[config.mk]
export PLATFORM = asap7
export DESIGN_NAME = temp_sensor_3wire
export DESIGN_NICKNAME = d
export VERILOG_FILES = /design/src/rtl/temp_sensor_3wire_pkg.sv /design/src/rtl/temp_sensor_3wire_serial_bit_timer.sv /design/src/rtl/temp_sensor_3wire.sv
export SDC_FILE = /design/constraint.sdc
export NUM_CORES = 1
export LEC_CHECK = 0
export BUFFER_PORTS_ARGS = -buffer_cell BUFx2_ASAP7_75t_R
export CORE_MARGIN = 1
export CORE_UTILIZATION = 57
export CORNER = BC
export CTS_CLUSTER_SIZE = 40
export DETAILED_ROUTE_END_ITERATION = 16
export PLACE_DENSITY = 0.82
export SLEW_MARGIN = 25
export SYNTH_ARGS = -nofsm -noshare
export SYNTH_HDL_FRONTEND = slang
export SYNTH_SLANG_ARGS = --single-unit
[constraint.sdc]
# times in ps, capacitances in fF
create_clock -name clk -period 340 [get_ports clk]
set_clock_uncertainty 20 [all_clocks]
set_input_delay 17 -clock clk [delete_from_list [all_inputs] [get_ports clk]]
set_output_delay 17 -clock clk [all_outputs]
set_load 5 [all_outputs]
[src/rtl/temp_sensor_3wire_pkg.sv]
// Shared types and constants for the 3-wire thermometer acquisition block.
package temp_pkg;

  // Transaction sequencer states
  typedef enum logic [2:0] {
    CS_SETUP = 3'd0,
    CMD      = 3'd1,
    READ     = 3'd2,
    CS_END   = 3'd3,
    CONV     = 3'd4,
    GAP      = 3'd5
  } state_t;

  localparam logic [7:0] CMD_START_CONV = 8'hEE;
  localparam logic [7:0] CMD_READ_TEMP  = 8'hAA;

  localparam logic signed [8:0] TEMP_MIN = -9'sd55;
  localparam logic signed [8:0] TEMP_MAX = 9'sd125;

  // Half-degree raw reading to whole degrees, rounding toward minus infinity
  function automatic logic [8:0] half_to_whole(input logic [8:0] raw);
    return {raw[8], raw[8:1]};
  endfunction

  // True when a whole-degree value lies outside the sensor's rated range
  function automatic logic out_of_range(input logic [8:0] temp);
    return ($signed(temp) < TEMP_MIN) || ($signed(temp) > TEMP_MAX);
  endfunction

endpackage

[src/rtl/temp_sensor_3wire_serial_bit_timer.sv]
// Serial bit timer: divides clk into bit slots of 2*CLK_DIV cycles and
// emits strobes at the start of the low phase, at the sample point and at
// the last cycle of the bit. Counting restarts whenever run is low.
module serial_bit_timer #(
  parameter int CLK_DIV = 50
) (
  input  logic clk,
  input  logic rst,
  input  logic run,
  output logic low_start,
  output logic sample,
  output logic bit_done
);

  localparam int CW = $clog2(2 * CLK_DIV);
  localparam logic [CW-1:0] LAST_CNT   = CW'(2 * CLK_DIV - 1);
  localparam logic [CW-1:0] SAMPLE_CNT = CW'(CLK_DIV);

  logic [CW-1:0] cnt;

  // Position within the current bit slot; wraps at the end of each bit
  always_ff @(posedge clk or posedge rst) begin
    if (rst) begin
      cnt <= '0;
    end else if (!run || (cnt == LAST_CNT)) begin
      cnt <= '0;
    end else begin
      cnt <= cnt + CW'(1);
    end
  end

  // The sequencer registers the pin levels, so a strobe at count N shows
  // on the pins from count N+1; the sample point is the last low cycle.
  assign low_start = run && (cnt == '0);
  assign sample    = run && (cnt == SAMPLE_CNT);
  assign bit_done  = run && (cnt == LAST_CNT);

endmodule

[src/rtl/temp_sensor_3wire.sv]
// DS1620-style 3-wire thermometer reader: one start-convert after reset,
// then periodic 9-bit reads converted to signed whole degrees.
module temp_sensor_3wire
  import temp_pkg::*;
#(
  parameter int CLK_DIV    = 50,
  parameter int CONV_WAIT  = 37_500_000,
  parameter int SAMPLE_GAP = 50_000_000
) (
  input  logic       clk,
  input  logic       rst,
  output logic       sen_rst_n,
  output logic       sen_clk,
  output logic       dq_out,
  output logic       dq_oe,
  input  logic       dq_in,
  output logic [8:0] temperature,
  output logic       temp_valid,
  output logic       range_err,
  output logic       busy
);

  localparam logic [31:0] DIV_LOAD  = 32'(CLK_DIV - 1);
  localparam logic [31:0] CONV_LOAD = 32'(CONV_WAIT - 1);
  localparam logic [31:0] GAP_LOAD  = 32'(SAMPLE_GAP - 1);

  state_t      state, state_n;
  logic [31:0] wait_cnt, wait_n;
  logic [3:0]  bit_idx, bit_n;
  logic [8:0]  shift, shift_n;
  logic        conv_pending, conv_pending_n;
  logic        dq_meta, dq_sync;
  logic        run_s, low_start_s, sample_s, bit_done_s;
  logic [7:0]  cmd_s;
  logic [8:0]  whole_s;
  logic        sclk_n, dq_out_n, dq_oe_n, valid_n, rerr_n, cs_n, busy_n;
  logic [8:0]  temp_n;

  assign run_s   = (state == CMD) || (state == READ);
  assign cmd_s   = conv_pending ? CMD_START_CONV : CMD_READ_TEMP;
  assign whole_s = half_to_whole(shift);

  serial_bit_timer #(.CLK_DIV(CLK_DIV)) u_timer (
    .clk       (clk),
    .rst       (rst),
    .run       (run_s),
    .low_start (low_start_s),
    .sample    (sample_s),
    .bit_done  (bit_done_s)
  );

  // Two-flop synchronizer for the asynchronous DQ input
  always_ff @(posedge clk or posedge rst) begin
    if (rst) begin
      dq_meta <= 1'b0;
      dq_sync <= 1'b0;
    end else begin
      dq_meta <= dq_in;
      dq_sync <= dq_meta;
    end
  end

  // Next-state, shift and next-output logic for the transaction sequencer
  always_comb begin
    state_n        = state;
    wait_n         = wait_cnt;
    bit_n          = bit_idx;
    shift_n        = shift;
    conv_pending_n = conv_pending;
    sclk_n         = sen_clk;
    dq_out_n       = dq_out;
    dq_oe_n        = dq_oe;
    temp_n         = temperature;
    valid_n        = 1'b0;
    rerr_n         = range_err;
    case (state)
      CS_SETUP: begin
        sclk_n  = 1'b1;
        dq_oe_n = 1'b0;
        if (wait_cnt == 32'd0) begin
          state_n = CMD;
          bit_n   = 4'd0;
        end else begin
          wait_n = wait_cnt - 32'd1;
        end
      end
      CMD: begin
        if (low_start_s) begin
          sclk_n   = 1'b0;
          dq_oe_n  = 1'b1;
          dq_out_n = cmd_s[bit_idx[2:0]];
        end else if (sample_s) begin
          sclk_n = 1'b1;
        end else if (bit_done_s) begin
          if (bit_idx == 4'd7) begin
            dq_oe_n = 1'b0;
            bit_n   = 4'd0;
            if (conv_pending) begin
              state_n = CS_END;
              wait_n  = DIV_LOAD;
            end else begin
              state_n = READ;
              shift_n = 9'd0;
            end
          end else begin
            bit_n = bit_idx + 4'd1;
          end
        end else begin
          bit_n = bit_idx;
        end
      end
      READ: begin
        if (low_start_s) begin
          sclk_n  = 1'b0;
          dq_oe_n = 1'b0;
        end else if (sample_s) begin
          sclk_n  = 1'b1;
          shift_n = {dq_sync, shift[8:1]};
        end else if (bit_done_s) begin
          if (bit_idx == 4'd8) begin
            state_n = CS_END;
            wait_n  = DIV_LOAD;
            temp_n  = whole_s;
            rerr_n  = out_of_range(whole_s);
            valid_n = 1'b1;
          end else begin
            bit_n = bit_idx + 4'd1;
          end
        end else begin
          bit_n = bit_idx;
        end
      end
      CS_END: begin
        sclk_n  = 1'b1;
        dq_oe_n = 1'b0;
        if (wait_cnt == 32'd0) begin
          if (conv_pending) begin
            state_n        = CONV;
            wait_n         = CONV_LOAD;
            conv_pending_n = 1'b0;
          end else begin
            state_n = GAP;
            wait_n  = GAP_LOAD;
          end
        end else begin
          wait_n = wait_cnt - 32'd1;
        end
      end
      CONV, GAP: begin
        if (wait_cnt == 32'd0) begin
          state_n = CS_SETUP;
          wait_n  = DIV_LOAD;
        end else begin
          wait_n = wait_cnt - 32'd1;
        end
      end
      default: begin
        state_n = GAP;
        wait_n  = 32'd0;
      end
    endcase
    cs_n   = (state_n == CS_SETUP) || (state_n == CMD) || (state_n == READ);
    busy_n = cs_n || (state_n == CS_END);
  end

  // State, datapath and registered pin outputs
  always_ff @(posedge clk or posedge rst) begin
    if (rst) begin
      state        <= GAP;
      wait_cnt     <= 32'd0;
      bit_idx      <= 4'd0;
      shift        <= 9'd0;
      conv_pending <= 1'b1;
      sen_rst_n    <= 1'b0;
      sen_clk      <= 1'b1;
      dq_out       <= 1'b0;
      dq_oe        <= 1'b0;
      temperature  <= 9'd0;
      temp_valid   <= 1'b0;
      range_err    <= 1'b0;
      busy         <= 1'b0;
    end else begin
      state        <= state_n;
      wait_cnt     <= wait_n;
      bit_idx      <= bit_n;
      shift        <= shift_n;
      conv_pending <= conv_pending_n;
      sen_rst_n    <= cs_n;
      sen_clk      <= sclk_n;
      dq_out       <= dq_out_n;
      dq_oe        <= dq_oe_n;
      temperature  <= temp_n;
      temp_valid   <= valid_n;
      range_err    <= rerr_n;
      busy         <= busy_n;
    end
  end

endmodule

==> PnR_summary.wiki, run 1 <==
{| class="wikitable"
! Metric !! Value
|-
| Area share of xor/xnor cells in the synthesized design || 1.74%
|-
| Clock period minus worst slack || 309 ps
|-
| Filler Cells Inserted || 573
|-
| Top fanout value on the critical path || 12
|-
| Unique cell type count in the Yosys netlist || 39
|-
| Number of buffers created by CTS || 9
|-
| First DRT Iteration DRCs || 229
|-
| Overall die area || 160 µm²
|-
| Via count of the first global-routing pass || 4190
|-
| Commonest non-fill, non-tap cells in the layout || DFFASRHQNx1_ASAP7_75t_R, TIEHIx1_ASAP7_75t_R, INVx1_ASAP7_75t_R
|-
| Fmax || 3240 MHz
|-
| IR Drop Worst-Case VDD || 3810 µV
|-
| Crit path max-delay cell type || DFFASRHQNx1_ASAP7_75t_R
|-
| Net switching power figure || 0.132 mW
|-
| Crit start category || flip-flop
|-
| Routed Antenna Nets || 0
|-
| Power share of the sequential group || 47.4%
|-
| GP Congestion || 0.585
|-
| Pin slew with the least headroom to its limit || 84.7 ps
|-
| Number of ports placed on the die boundary || 19
|-
| Internal power || 0.251 mW
|-
| Routed Wire Length || 1220 µm
|-
| Most common cell type on the critical path || AND4x1_ASAP7_75t_R
|-
| Reg clk slew, reported paths || 29 ps
|-
| Worst relative slew slack || 73.5%
|-
| Die W || 12.6 µm
|-
| Largest net degree at the start of global routing || 35
|-
| Setup TNS Final || 0 ps
|-
| Initial core utilization || 58.0%
|-
| Max-cap viol count || 0
|-
| First-pass GRT wire length || 2000 µm
|-
| Category of the critical setup timing path || reg -> reg
|-
| Top_reg_cell synth || DFFASRHQNx1_ASAP7_75t_R
|-
| M4 WL || 160 µm
|-
| Average wire per cell in the routed design || 1.94 µm
|-
| Data arrival time of the critical path || 333 ps
|-
| Remaining global-route overflow || 0
|-
| DIE HEIGHT || 12.6 µm
|-
| Post-Syn Area || 64.6 µm²
|-
| Number of buffers inserted to repair setup after CTS || 0
|-
| CTS tree || done
|-
| Leak pwr || 40.9 nW
|-
| Outcome || finished, final reports clean
|-
| M3 Wirelength || 608 µm
|-
| Hold_buf cts || 10
|-
| Nets || 549
|-
| Clock Sink Count || 72
|-
| Count of endpoints failing setup in the final report || 0
|-
| Yosys warns || 1
|-
| Total of cells resized after clock tree synthesis || 0
|-
| Yosys reg bits || 72
|-
| Residual DRC || 0
|-
| Compound-cell area share of the yosys netlist || 22.7%
|-
| Wire length on M2 || 435 µm
|-
| Crit-path cells || AND4x1, AND4x1, AO31x2, AND3x1, BUFx3, OAI22x1, AO221x2
|-
| Gate Count Post-Synth || 449
|-
| Clock power share || 47.9%
|-
| Max Buffers Root-to-Sink || 2
|-
| Synth-to-layout area growth || 11.4%
|-
| Power per unit of standard cell area || 5320 nW/µm²
|-
| Stage delay of the slowest cell on the critical path || 55 ps
|-
| Unrepaired setup endpoints after global routing || false
|-
| Via count || 4690
|-
| Avg Cell Area, Syn || 0.144 µm²
|-
| Top routing layer in use || M5
|-
| Period utilization || 90.8%
|-
| Root buffer cell || BUFx2_ASAP7_75t_R
|-
| Adder-Cell Fraction of Synth Area || 0%
|-
| Final hold violations || 0
|-
| Switching part of the total || 34.5%
|-
| Worst path required time || 364 ps
|-
| Post-DP HPWL || 870 µm
|-
| Async set or reset register ratio after synthesis || 100%
|-
| Hold_ws || 3.66 ps
|-
| Average vias per placed instance || 7.47
|-
| Diode count || 0
|-
| IO Port Bufs || 18
|-
| Path type of the worst min-delay path || in -> reg
|-
| Core box area || 111 µm²
|-
| Num rows || 39
|-
| Sequential share of the synthesized area || 42.2%
|-
| H-tree depth || 3
|-
| Area fraction in and, or, nand and nor cells after synthesis || 26.7%
|-
| Number of slew-limit violations in the final report || 0
|-
| Comb power frac || 4.8%
|-
| Aggregate global-route resource usage || 9.41%
|-
| Crit. End Element || flip-flop
|-
| Later-pin clock latency in the skew report || 49 ps
|-
| Number of optimization iterations in the first detailed-route pass || 4
|-
| Dominant combinational cell family by area after synthesis || simple AND/OR/NAND/NOR gates
|-
| Proportion of layout cells with a drive suffix above 1 || 27.1%
|}
-- final cells by class --
class	count	area [µm²]	share of cell area (%)
clock inverters	4	0.335	0.466
clock buffers	11	0.962	1.34
flip-flops and latches	72	27.3	37.9
inverters	43	1.90	2.63
well taps	78	2.27	3.16
tie cells	72	3.15	4.38
multi-input cells	308	33.0	45.8
repair buffers	40	3.08	4.27
-- through the flow --
stage                     utilization, %  worst slack, ps  instances  cell area [µm²]  total power [mW]
after global routing                64.6             26.8        628             72.0             0.394
after detailed placement            62.7             40.0        602             69.9             0.203
after floorplan                        -             73.1        520             67.7             0.200
final                               64.6             31.3        628             72.0             0.383
after global placement              62.7             44.5        602             69.9             0.203
after CTS                           64.5             35.8        627             71.9             0.383
-- cells by family (layout without fill, tap and decap cells) --
kind of cell / Yosys count / in the layout
AND/OR/NAND/NOR: 180 / 180
AO/OA/AOI/OAI: 121 / 121
flip-flops: 72 / 72
buffers and inverters: 68 / 98
XOR/XNOR: 7 / 7
other: 1 / 72
-- worst paths after layout --
path / from / to / slack [ps] / depth (start not counted)
setup / recovery: wait_cnt[0] / wait_cnt[13] / 31 / 7
hold / removal: dq_in / dq_meta / 4 / 6
setup reg to reg: wait_cnt[0] / wait_cnt[13] / 31 / 7
hold reg to reg: dq_meta / dq_sync / 12 / 1
max in group asynchronous: rst / wait_cnt[29] / 227 / 8
min in group asynchronous: rst / conv_pending / 12 / 7
-- cells in the mapped netlist (5+ instances only) --
cell	number	area, µm²
AND5x1_ASAP7_75t_R	14	1.63
BUFx2_ASAP7_75t_R	13	0.948
AND3x1_ASAP7_75t_R	35	3.06
BUFx3_ASAP7_75t_R	6	0.525
AOI21x1_ASAP7_75t_R	19	2.22
NAND3x1_ASAP7_75t_R	5	0.802
OAI21x1_ASAP7_75t_R	13	1.52
NOR2x1_ASAP7_75t_R	10	0.875
INVx1_ASAP7_75t_R	43	1.88
OR3x1_ASAP7_75t_R	18	1.57
AND2x2_ASAP7_75t_R	36	3.15
XNOR2x2_ASAP7_75t_R	5	0.802
DFFASRHQNx1_ASAP7_75t_R	72	27.3
NAND2x1_ASAP7_75t_R	28	2.45
AO32x1_ASAP7_75t_R	5	0.583
OAI22x1_ASAP7_75t_R	10	1.46
OA21x2_ASAP7_75t_R	33	3.37
AO21x1_ASAP7_75t_R	19	1.66
AND4x1_ASAP7_75t_R	23	2.35
-- layer usage --
layer / track usage [%] / up-vias
M2: 22.5 / 2582
M1: - / 1734
M4: 2.47 / 16
M3: 19.0 / 358
M7: 0 / -
M5: 2.12 / 0
M6: 0 / 0
-- state kept, by name (all words and copies together) (netlist names), 3 cells and up --
name / count
bit_idx: 4
shift: 8
state: 3
temperature: 8
u_timer.cnt: 7
wait_cnt: 32
-- worst max-delay path, delay by kind of cell, from the launching register on --
kind,cells,cell delay [ps]
simple gates,3,125
compound gates,3,69
buf+inv,1,28
flops,1,55
-- power by group through the flow --
stage / clock network (mW) / logic [mW] / registers [mW]
2_1_floorplan: 0 / 0.0125 / 0.188
3_3_place_gp: 0 / 0.0149 / 0.188
3_5_place_dp: 0 / 0.0150 / 0.188
4_1_cts: 0.184 / 0.0177 / 0.181
5_1_grt: 0.193 / 0.0197 / 0.181
6_report: 0.183 / 0.0182 / 0.181
No activity file was read; power rests on OpenSTA's default activity.
==> run 2, diff against run 1 <==
--- a/config.mk
+++ b/config.mk
@@ -5,13 +5,13 @@
 export SDC_FILE = /design/constraint.sdc
 export NUM_CORES = 1
 export LEC_CHECK = 0
-export BUFFER_PORTS_ARGS = -buffer_cell BUFx2_ASAP7_75t_R
 export CORE_MARGIN = 1
 export CORE_UTILIZATION = 57
 export CORNER = BC
 export CTS_CLUSTER_SIZE = 40
 export DETAILED_ROUTE_END_ITERATION = 16
-export PLACE_DENSITY = 0.82
+export DONT_BUFFER_PORTS = 1
+export PLACE_DENSITY = 0.8
 export SLEW_MARGIN = 25
 export SYNTH_ARGS = -nofsm -noshare
 export SYNTH_HDL_FRONTEND = slang
==> PnR_summary.wiki, run 2 (synthesized netlist as in run 1, its figures left out) <==
{| class="wikitable"
! Metric !! Value
|-
| Outcome || finished, final reports clean (unchanged)
|-
| Routed Wire Length || 1220 µm (unchanged)
|-
| Number of slew-limit violations in the final report || 0 (unchanged)
|-
| Top Registers || wait_cnt (32), shift (8), temperature (8) (unchanged)
|-
| Num rows || 39 (unchanged)
|-
| Power per unit of standard cell area || 5320 nW/µm² (about the same)
|-
| Commonest non-fill, non-tap cells in the layout || DFFASRHQNx1_ASAP7_75t_R, TIEHIx1_ASAP7_75t_R, INVx1_ASAP7_75t_R (unchanged)
|-
| Later-pin clock latency in the skew report || 50 ps (was 49 ps)
|-
| Core box area || 111 µm² (unchanged)
|-
| Average vias per placed instance || 7.61 (was 7.47)
|-
| Via count || 4663 (was 4690)
|-
| Hold_buf cts || 13 (was 10)
|-
| GP Congestion || 0.616 (was 0.585)
|-
| Synth-to-layout area growth || 9.52% (was 11.4%)
|-
| IO Port Bufs || 0 (was 18)
|-
| Top fanout value on the critical path || 14 (was 12)
|-
| Category of the critical setup timing path || reg -> reg (unchanged)
|-
| Root buffer cell || BUFx2_ASAP7_75t_R (unchanged)
|-
| Count of endpoints failing setup in the final report || 0 (unchanged)
|-
| Hold_ws || 5.42 ps (was 3.66 ps)
|-
| M4 WL || 159 µm (was 160 µm)
|-
| Pin slew with the least headroom to its limit || 161 ps (was 84.7 ps)
|-
| Top register by number of flip-flops || wait_cnt (unchanged)
|-
| Reg-to-Reg Start || wait_cnt[0] (unchanged)
|-
| Remaining global-route overflow || 0 (unchanged)
|-
| Post-DP HPWL || 853 µm (was 870 µm)
|-
| R2R cell count || 7 (unchanged)
|-
| Flip-flop count of the largest register after layout || 32 (unchanged)
|-
| Total of cells resized after clock tree synthesis || 0 (unchanged)
|-
| Final hold violations || 0 (unchanged)
|-
| Number of buffers created by CTS || 9 (unchanged)
|-
| DIE HEIGHT || 12.6 µm (unchanged)
|-
| Number of buffers inserted to repair setup after CTS || 0 (unchanged)
|-
| Setup slack of the most critical reg-to-reg path || 15 ps (was 31 ps)
|-
| Core Util, Final || 63.5% (was 64.6%)
|-
| Diode count || 0 (unchanged)
|-
| Final instance area || 70.8 µm² (was 72.0 µm²)
|-
| Wire length on M2 || 425 µm (was 435 µm)
|-
| First-pass GRT wire length || 2000 µm (about the same)
|-
| Non-filler cells, final || 613 (was 628)
|-
| Residual DRC || 0 (unchanged)
|-
| Average wire per cell in the routed design || 1.99 µm (was 1.94 µm)
|-
| Worst path required time || 365 ps (was 364 ps)
|-
| Data arrival time of the critical path || 350 ps (was 333 ps)
|-
| Overall die area || 160 µm² (unchanged)
|-
| Die W || 12.6 µm (unchanged)
|-
| Worst relative slew slack || 49.6% (was 73.5%)
|-
| Leak pwr || 39.6 nW (was 40.9 nW)
|-
| Fmax || 3080 MHz (was 3240 MHz)
|-
| Reg2reg end || wait_cnt[28] (was wait_cnt[13])
|-
| Cell count of the worst hold path || 6 (unchanged)
|-
| Period utilization || 95.5% (was 90.8%)
|-
| Post-detailed-placement cell area || 68.6 µm² (was 69.9 µm²)
|-
| Routed Antenna Nets || 0 (unchanged)
|-
| CTS tree || done (unchanged)
|-
| Max-cap viol count || 0 (unchanged)
|-
| M3 Wirelength || 605 µm (was 608 µm)
|-
| Path type of the worst min-delay path || in -> reg (unchanged)
|-
| Unrepaired setup endpoints after global routing || false (unchanged)
|-
| Largest net degree at the start of global routing || 42 (was 35)
|-
| Aggregate global-route resource usage || 9.39% (was 9.41%)
|-
| Setup TNS Final || 0 ps (unchanged)
|-
| Nets || 533 (was 549)
|-
| Hold path startpoint || dq_in (unchanged)
|-
| Cells after DPL || 584 (was 602)
|-
| Worst hold endpoint || dq_meta (unchanged)
|-
| IR Drop Worst-Case VDD || 2220 µV (was 3810 µV)
|-
| Reg clk slew, reported paths || 29 ps (about the same)
|-
| Number of optimization iterations in the first detailed-route pass || 4 (unchanged)
|-
| Via count of the first global-routing pass || 4162 (was 4190)
|-
| Clock period minus worst slack || 325 ps (was 309 ps)
|-
| Number of ports placed on the die boundary || 19 (unchanged)
|-
| H-tree depth || 3 (unchanged)
|-
| PnR worst setup slack || 15.2 ps (was 31.3 ps)
|-
| First DRT Iteration DRCs || 150 (was 229)
|-
| Initial core utilization || 58.0% (unchanged)
|-
| Clock Sink Count || 72 (unchanged)
|-
| Max Buffers Root-to-Sink || 2 (unchanged)
|-
| Crit start category || flip-flop (unchanged)
|-
| Crit. End Element || flip-flop (unchanged)
|-
| Proportion of layout cells with a drive suffix above 1 || 25.0% (was 27.1%)
|-
| Filler Cells Inserted || 602 (was 573)
|-
| Place WS || 26.4 ps (was 40.0 ps)
|-
| Overall power after layout || 0.376 mW (was 0.383 mW)
|}
run 2: changes by cell type in the layout (fill, tap and decap cells not counted):
cell                before  now
BUFx2_ASAP7_75t_R       39   23
BUFx12_ASAP7_75t_R       1    0
INVx4_ASAP7_75t_R        1    2
INVx5_ASAP7_75t_R        1    2
run 2: critical path: stages, from the launching register on:
cell and delay, ps:
DFFASRHQNx1_ASAP7_75t_R 56, AND4x1_ASAP7_75t_R 47, AND4x1_ASAP7_75t_R 51, AO31x2_ASAP7_75t_R 31, AND3x1_ASAP7_75t_R 20, BUFx3_ASAP7_75t_R 29
NAND2x1_ASAP7_75t_R 33, AND2x2_ASAP7_75t_R 26
run 2: how the worst max path moves through the flow:
stage	from	endpoint	slack (ps)	cells past startpoint
2_1_floorplan	wait_cnt[0]	wait_cnt[22]	73	10
3_3_place_gp	wait_cnt[0]	wait_cnt[26]	31	7
3_5_place_dp	wait_cnt[0]	wait_cnt[11]	26	7
4_1_cts	wait_cnt[0]	wait_cnt[28]	20	7
5_1_grt	wait_cnt[7]	wait_cnt[28]	10	7
6_report	wait_cnt[0]	wait_cnt[28]	15	7
run 2: area by class of cell:
cell class              count  area (µm²)  share of cell area, %
multi-input cells         308        33.0                   46.6
well taps                  78        2.27                   3.21
repair buffers             24        1.91                   2.70
inverters                  43        1.90                   2.68
flip-flops and latches     72        27.3                   38.6
tie cells                  72        3.15                   4.45
clock buffers              10       0.729                   1.03
clock inverters             6       0.525                  0.742
run 2: power by group:
part | internal (mW) | switching, mW
logic | 0.00320 | 0.0151
clock network | 0.0515 | 0.125
registers | 0.181 | 0.000134
run 2: per-layer routing:
layer / track usage (%) / vias up / part of all wire (%)
M1: - / 1703 / -
M3: 18.7 / 365 / 50
M4: 3.18 / 34 / 13
M6: 0 / 0 / 0.25
M7: 0 / - / 0
M2: 22.0 / 2559 / 35
M5: 2.29 / 2 / 2.1
==> run 3, diff against run 2 <==
--- a/config.mk
+++ b/config.mk
@@ -5,6 +5,7 @@
 export SDC_FILE = /design/constraint.sdc
 export NUM_CORES = 1
 export LEC_CHECK = 0
+export ABC_AREA = 1
 export CORE_MARGIN = 1
 export CORE_UTILIZATION = 57
 export CORNER = BC
@@ -12,6 +13,7 @@
 export DETAILED_ROUTE_END_ITERATION = 16
 export DONT_BUFFER_PORTS = 1
 export PLACE_DENSITY = 0.8
+export RECOVER_POWER = 100
 export SLEW_MARGIN = 25
 export SYNTH_ARGS = -nofsm -noshare
 export SYNTH_HDL_FRONTEND = slang
==> PnR_summary.wiki, run 3 <==
{| class="wikitable"
! Metric !! Value
|-
| Outcome || finished, final reports clean (unchanged)
|-
| Final hold violations || 0 (unchanged)
|-
| Core box area || 113 µm² (was 111 µm²)
|-
| Post-synth top area cell || DFFASRHQNx1_ASAP7_75t_R (unchanged)
|-
| Category of the critical setup timing path || reg -> reg (unchanged)
|-
| Crit. End Element || flip-flop (unchanged)
|-
| Comb power frac || 3.9% (was 4.9%)
|-
| Proportion of layout cells with a drive suffix above 1 || 16.6% (was 25.0%)
|-
| Residual DRC || 0 (unchanged)
|-
| Worst path required time || 354 ps (was 365 ps)
|-
| Top_reg_cell synth || DFFASRHQNx1_ASAP7_75t_R (unchanged)
|-
| Top-count cell post-synth || DFFASRHQNx1_ASAP7_75t_R (unchanged)
|-
| Power share of the sequential group || 40.1% (was 48.2%)
|-
| Avg Cell Area, Syn || 0.133 µm² (was 0.144 µm²)
|-
| Sequential share of the synthesized area || 40.9% (was 42.2%)
|-
| Root buffer cell || BUFx4_ASAP7_75t_R (was BUFx2_ASAP7_75t_R)
|-
| Top Registers || wait_cnt (32), shift (8), temperature (8) (unchanged)
|-
| Initial core utilization || 59.0% (was 58.0%)
|-
| Clock power share || 56.1% (was 46.9%)
|-
| Place WS || 38.6 ps (was 26.4 ps)
|-
| Area occupied by multi-input gates || 34.5 µm² (was 33.0 µm²)
|-
| Crit start category || flip-flop (unchanged)
|-
| Top-area cell type share of the netlist area || 40.9% (was 42.2%)
|-
| Yosys warns || 1 (unchanged)
|-
| Internal power || 0.325 mW (was 0.236 mW)
|-
| Largest net degree at the start of global routing || 43 (was 42)
|-
| Aggregate global-route resource usage || 8.73% (was 9.39%)
|-
| First-pass GRT wire length || 1850 µm (was 2000 µm)
|-
| Routed Wire Length || 1110 µm (was 1220 µm)
|-
| Period utilization || 92.5% (was 95.5%)
|-
| Num rows || 39 (unchanged)
|-
| Via count of the first global-routing pass || 4042 (was 4162)
|-
| Seq. cell area || 27.3 µm² (unchanged)
|-
| Reg clk slew, reported paths || 17 ps (was 29 ps)
|-
| Worst relative slew slack || 53.4% (was 49.6%)
|-
| Number of ports placed on the die boundary || 19 (unchanged)
|-
| IR Drop Worst-Case VDD || 4940 µV (was 2220 µV)
|-
| Number of optimization iterations in the first detailed-route pass || 3 (was 4)
|-
| Gate Count Post-Synth || 503 (was 449)
|-
| Path type of the worst min-delay path || in -> async (was in -> reg)
|-
| Overall power after layout || 0.455 mW (was 0.376 mW)
|-
| Synth top cells by count || DFFASRHQNx1_ASAP7_75t_R, NOR2x1_ASAP7_75t_R, INVx1_ASAP7_75t_R, NAND2x1_ASAP7_75t_R, AO21x1_ASAP7_75t_R (was DFFASRHQNx1_ASAP7_75t_R, INVx1_ASAP7_75t_R, AND2x2_ASAP7_75t_R, AND3x1_ASAP7_75t_R, OA21x2_ASAP7_75t_R)
|-
| IO Port Bufs || 0 (unchanged)
|-
| Average wire per cell in the routed design || 1.65 µm (was 1.99 µm)
|-
| Filler Cells Inserted || 604 (was 602)
|-
| Cells after DPL || 646 (was 584)
|-
| Later-pin clock latency in the skew report || 48 ps (was 50 ps)
|-
| Remaining global-route overflow || 0 (unchanged)
|-
| Fmax || 3180 MHz (was 3080 MHz)
|-
| First DRT Iteration DRCs || 129 (was 150)
|-
| CTS tree || done (unchanged)
|-
| Clock period minus worst slack || 315 ps (was 325 ps)
|-
| Count of endpoints failing setup in the final report || 0 (unchanged)
|-
| Setup TNS Final || 0 ps (unchanged)
|-
| Largest cells by area after synthesis || DFFASRHQNx1_ASAP7_75t_R, NOR2x1_ASAP7_75t_R, NAND2x1_ASAP7_75t_R (was DFFASRHQNx1_ASAP7_75t_R, OA21x2_ASAP7_75t_R, AND2x2_ASAP7_75t_R)
|-
| Net switching power figure || 0.130 mW (was 0.140 mW)
|-
| Routed Antenna Nets || 0 (unchanged)
|-
| Power per unit of standard cell area || 6140 nW/µm² (was 5320 nW/µm²)
|-
| Post-Syn Area || 66.7 µm² (was 64.6 µm²)
|-
| Leak pwr || 40.3 nW (was 39.6 nW)
|-
| Commonest non-fill, non-tap cells in the layout || NOR2x1_ASAP7_75t_R, DFFASRHQNx1_ASAP7_75t_R, TIEHIx1_ASAP7_75t_R (was DFFASRHQNx1_ASAP7_75t_R, TIEHIx1_ASAP7_75t_R, INVx1_ASAP7_75t_R)
|-
| Average vias per placed instance || 6.43 (was 7.61)
|-
| Switching part of the total || 28.6% (was 37.3%)
|-
| H-tree depth || 3 (unchanged)
|-
| Diode count || 0 (unchanged)
|-
| Data arrival time of the critical path || 329 ps (was 350 ps)
|-
| Overall die area || 164 µm² (was 160 µm²)
|-
| Number of buffers created by CTS || 9 (unchanged)
|-
| Total of cells resized after clock tree synthesis || 0 (unchanged)
|-
| Yosys reg bits || 72 (unchanged)
|-
| PnR worst setup slack || 25.4 ps (was 15.2 ps)
|-
| Synth-to-layout area growth || 11.0% (was 9.52%)
|-
| Number of buffers inserted to repair setup after CTS || 0 (unchanged)
|-
| Nets || 594 (was 533)
|-
| Clock Sink Count || 72 (unchanged)
|-
| Pin slew with the least headroom to its limit || 149 ps (was 161 ps)
|-
| Top register by number of flip-flops || wait_cnt (unchanged)
|-
| Reg-to-Reg Start || wait_cnt[0] (unchanged)
|-
| Post-DP HPWL || 821 µm (was 853 µm)
|-
| Number of slew-limit violations in the final report || 0 (unchanged)
|-
| DIE HEIGHT || 12.8 µm (was 12.6 µm)
|-
| Max-cap viol count || 0 (unchanged)
|-
| Unique cell type count in the Yosys netlist || 32 (was 39)
|-
| Worst setup path startpoint || wait_cnt[0] (unchanged)
|-
| Flip-flop count of the largest register after layout || 32 (unchanged)
|-
| Non-filler cells, final || 674 (was 613)
|-
| GP Congestion || 0.578 (was 0.616)
|-
| Max Buffers Root-to-Sink || 2 (unchanged)
|-
| Async set or reset register ratio after synthesis || 100% (unchanged)
|-
| Die W || 12.8 µm (was 12.6 µm)
|-
| Unrepaired setup endpoints after global routing || false (unchanged)
|-
| Via count || 4337 (was 4663)
|-
| Hold_ws || 4.29 ps (was 5.42 ps)
|-
| Top fanout value on the critical path || 15 (was 14)
|}
[run 3: cell count changes after synthesis, moves of 10 or more]
cell	change
OAI22x1_ASAP7_75t_R	-10
OAI21x1_ASAP7_75t_R	+10
AND2x2_ASAP7_75t_R	-25
OR3x1_ASAP7_75t_R	-15
AND4x1_ASAP7_75t_R	-18
NOR2x1_ASAP7_75t_R	+61
OA21x2_ASAP7_75t_R	-16
AND5x1_ASAP7_75t_R	-14
INVx1_ASAP7_75t_R	+25
NAND2x1_ASAP7_75t_R	+35
AO21x1_ASAP7_75t_R	+34
[run 3: what timing repair did]
item,4_1_cts,5_1_grt
endpoints found under the hold margin,47,0
hold buffers,12,0
setup endpoints to repair,0,0
[run 3: final timing paths]
kind / to / slack, ps / cells past startpoint
setup / recovery: bit_idx[3] / 25 / 10
hold / removal: state[0] / 4 / 6
setup reg to reg: bit_idx[3] / 25 / 10
hold reg to reg: dq_sync / 9 / 1
max in group asynchronous: bit_idx[3] / 231 / 6
min in group clk: dq_meta / 9 / 6
[run 3: metrics by stage]
stage / util (%) / area, µm²
5_1_grt: 65.5 / 74.1
4_1_cts: 65.8 / 74.5
3_5_place_dp: 63.3 / 71.6
2_1_floorplan: - / 69.8
3_3_place_gp: 63.3 / 71.6
6_report: 65.5 / 74.1
[run 3: cell type report]
type                    instances  area share [%]
tie cells                      72            4.25
clock buffers                  13            2.42
repair buffers                 19            1.99
clock inverters                 3           0.315
flip-flops and latches         72            36.8
multi-input cells             342            46.6
inverters                      75            4.51
well taps                      78            3.07
[run 3: metal layers]
metal  wire (µm)  up-vias  track usage (%)
M7             0        -                0
M6             0        0                0
M5            20        2             2.06
M4           103       29             2.94
M3           574      200             18.0
M2           414     2403             19.7
M1             -     1703                -
[run 3: power groups by stage]
stage / Sequential [mW] / Clock [mW] / Combinational (mW)
after floorplan: 0.188 / 0 / 0.0125
after global placement: 0.188 / 0 / 0.0141
after detailed placement: 0.188 / 0 / 0.0142
after CTS: 0.182 / 0.257 / 0.0173
after global routing: 0.182 / 0.269 / 0.0190
final: 0.182 / 0.255 / 0.0175
[run 3: cells by family (layout without fill, tap and decap cells)]
logic type             after synthesis  in the layout  share of synthesized area (%)
XOR/XNOR                            17             17                           4.09
other                                1             72                         0.0656
flip-flops                          72             72                           40.9
buffers and inverters               88            110                           6.93
AO/OA/AOI/OAI                      111            111                           16.9
AND/OR/NAND/NOR                    214            214                           31.1
[run 3: worst max-delay path, cell delays in order, from the launching register on]
cell	delay (ps)
DFFASRHQNx1_ASAP7_75t_R	53
NAND2x1_ASAP7_75t_R	27
NOR2x2_ASAP7_75t_R	22
NAND2x2_ASAP7_75t_R	18
NOR2x2_ASAP7_75t_R	19
NAND2x2_ASAP7_75t_R	23
NOR2x2_ASAP7_75t_R	15
NOR2x2_ASAP7_75t_R	30
NAND2x1_ASAP7_75t_R	35
AO21x1_ASAP7_75t_R	26
NAND2x1_ASAP7_75t_R	8
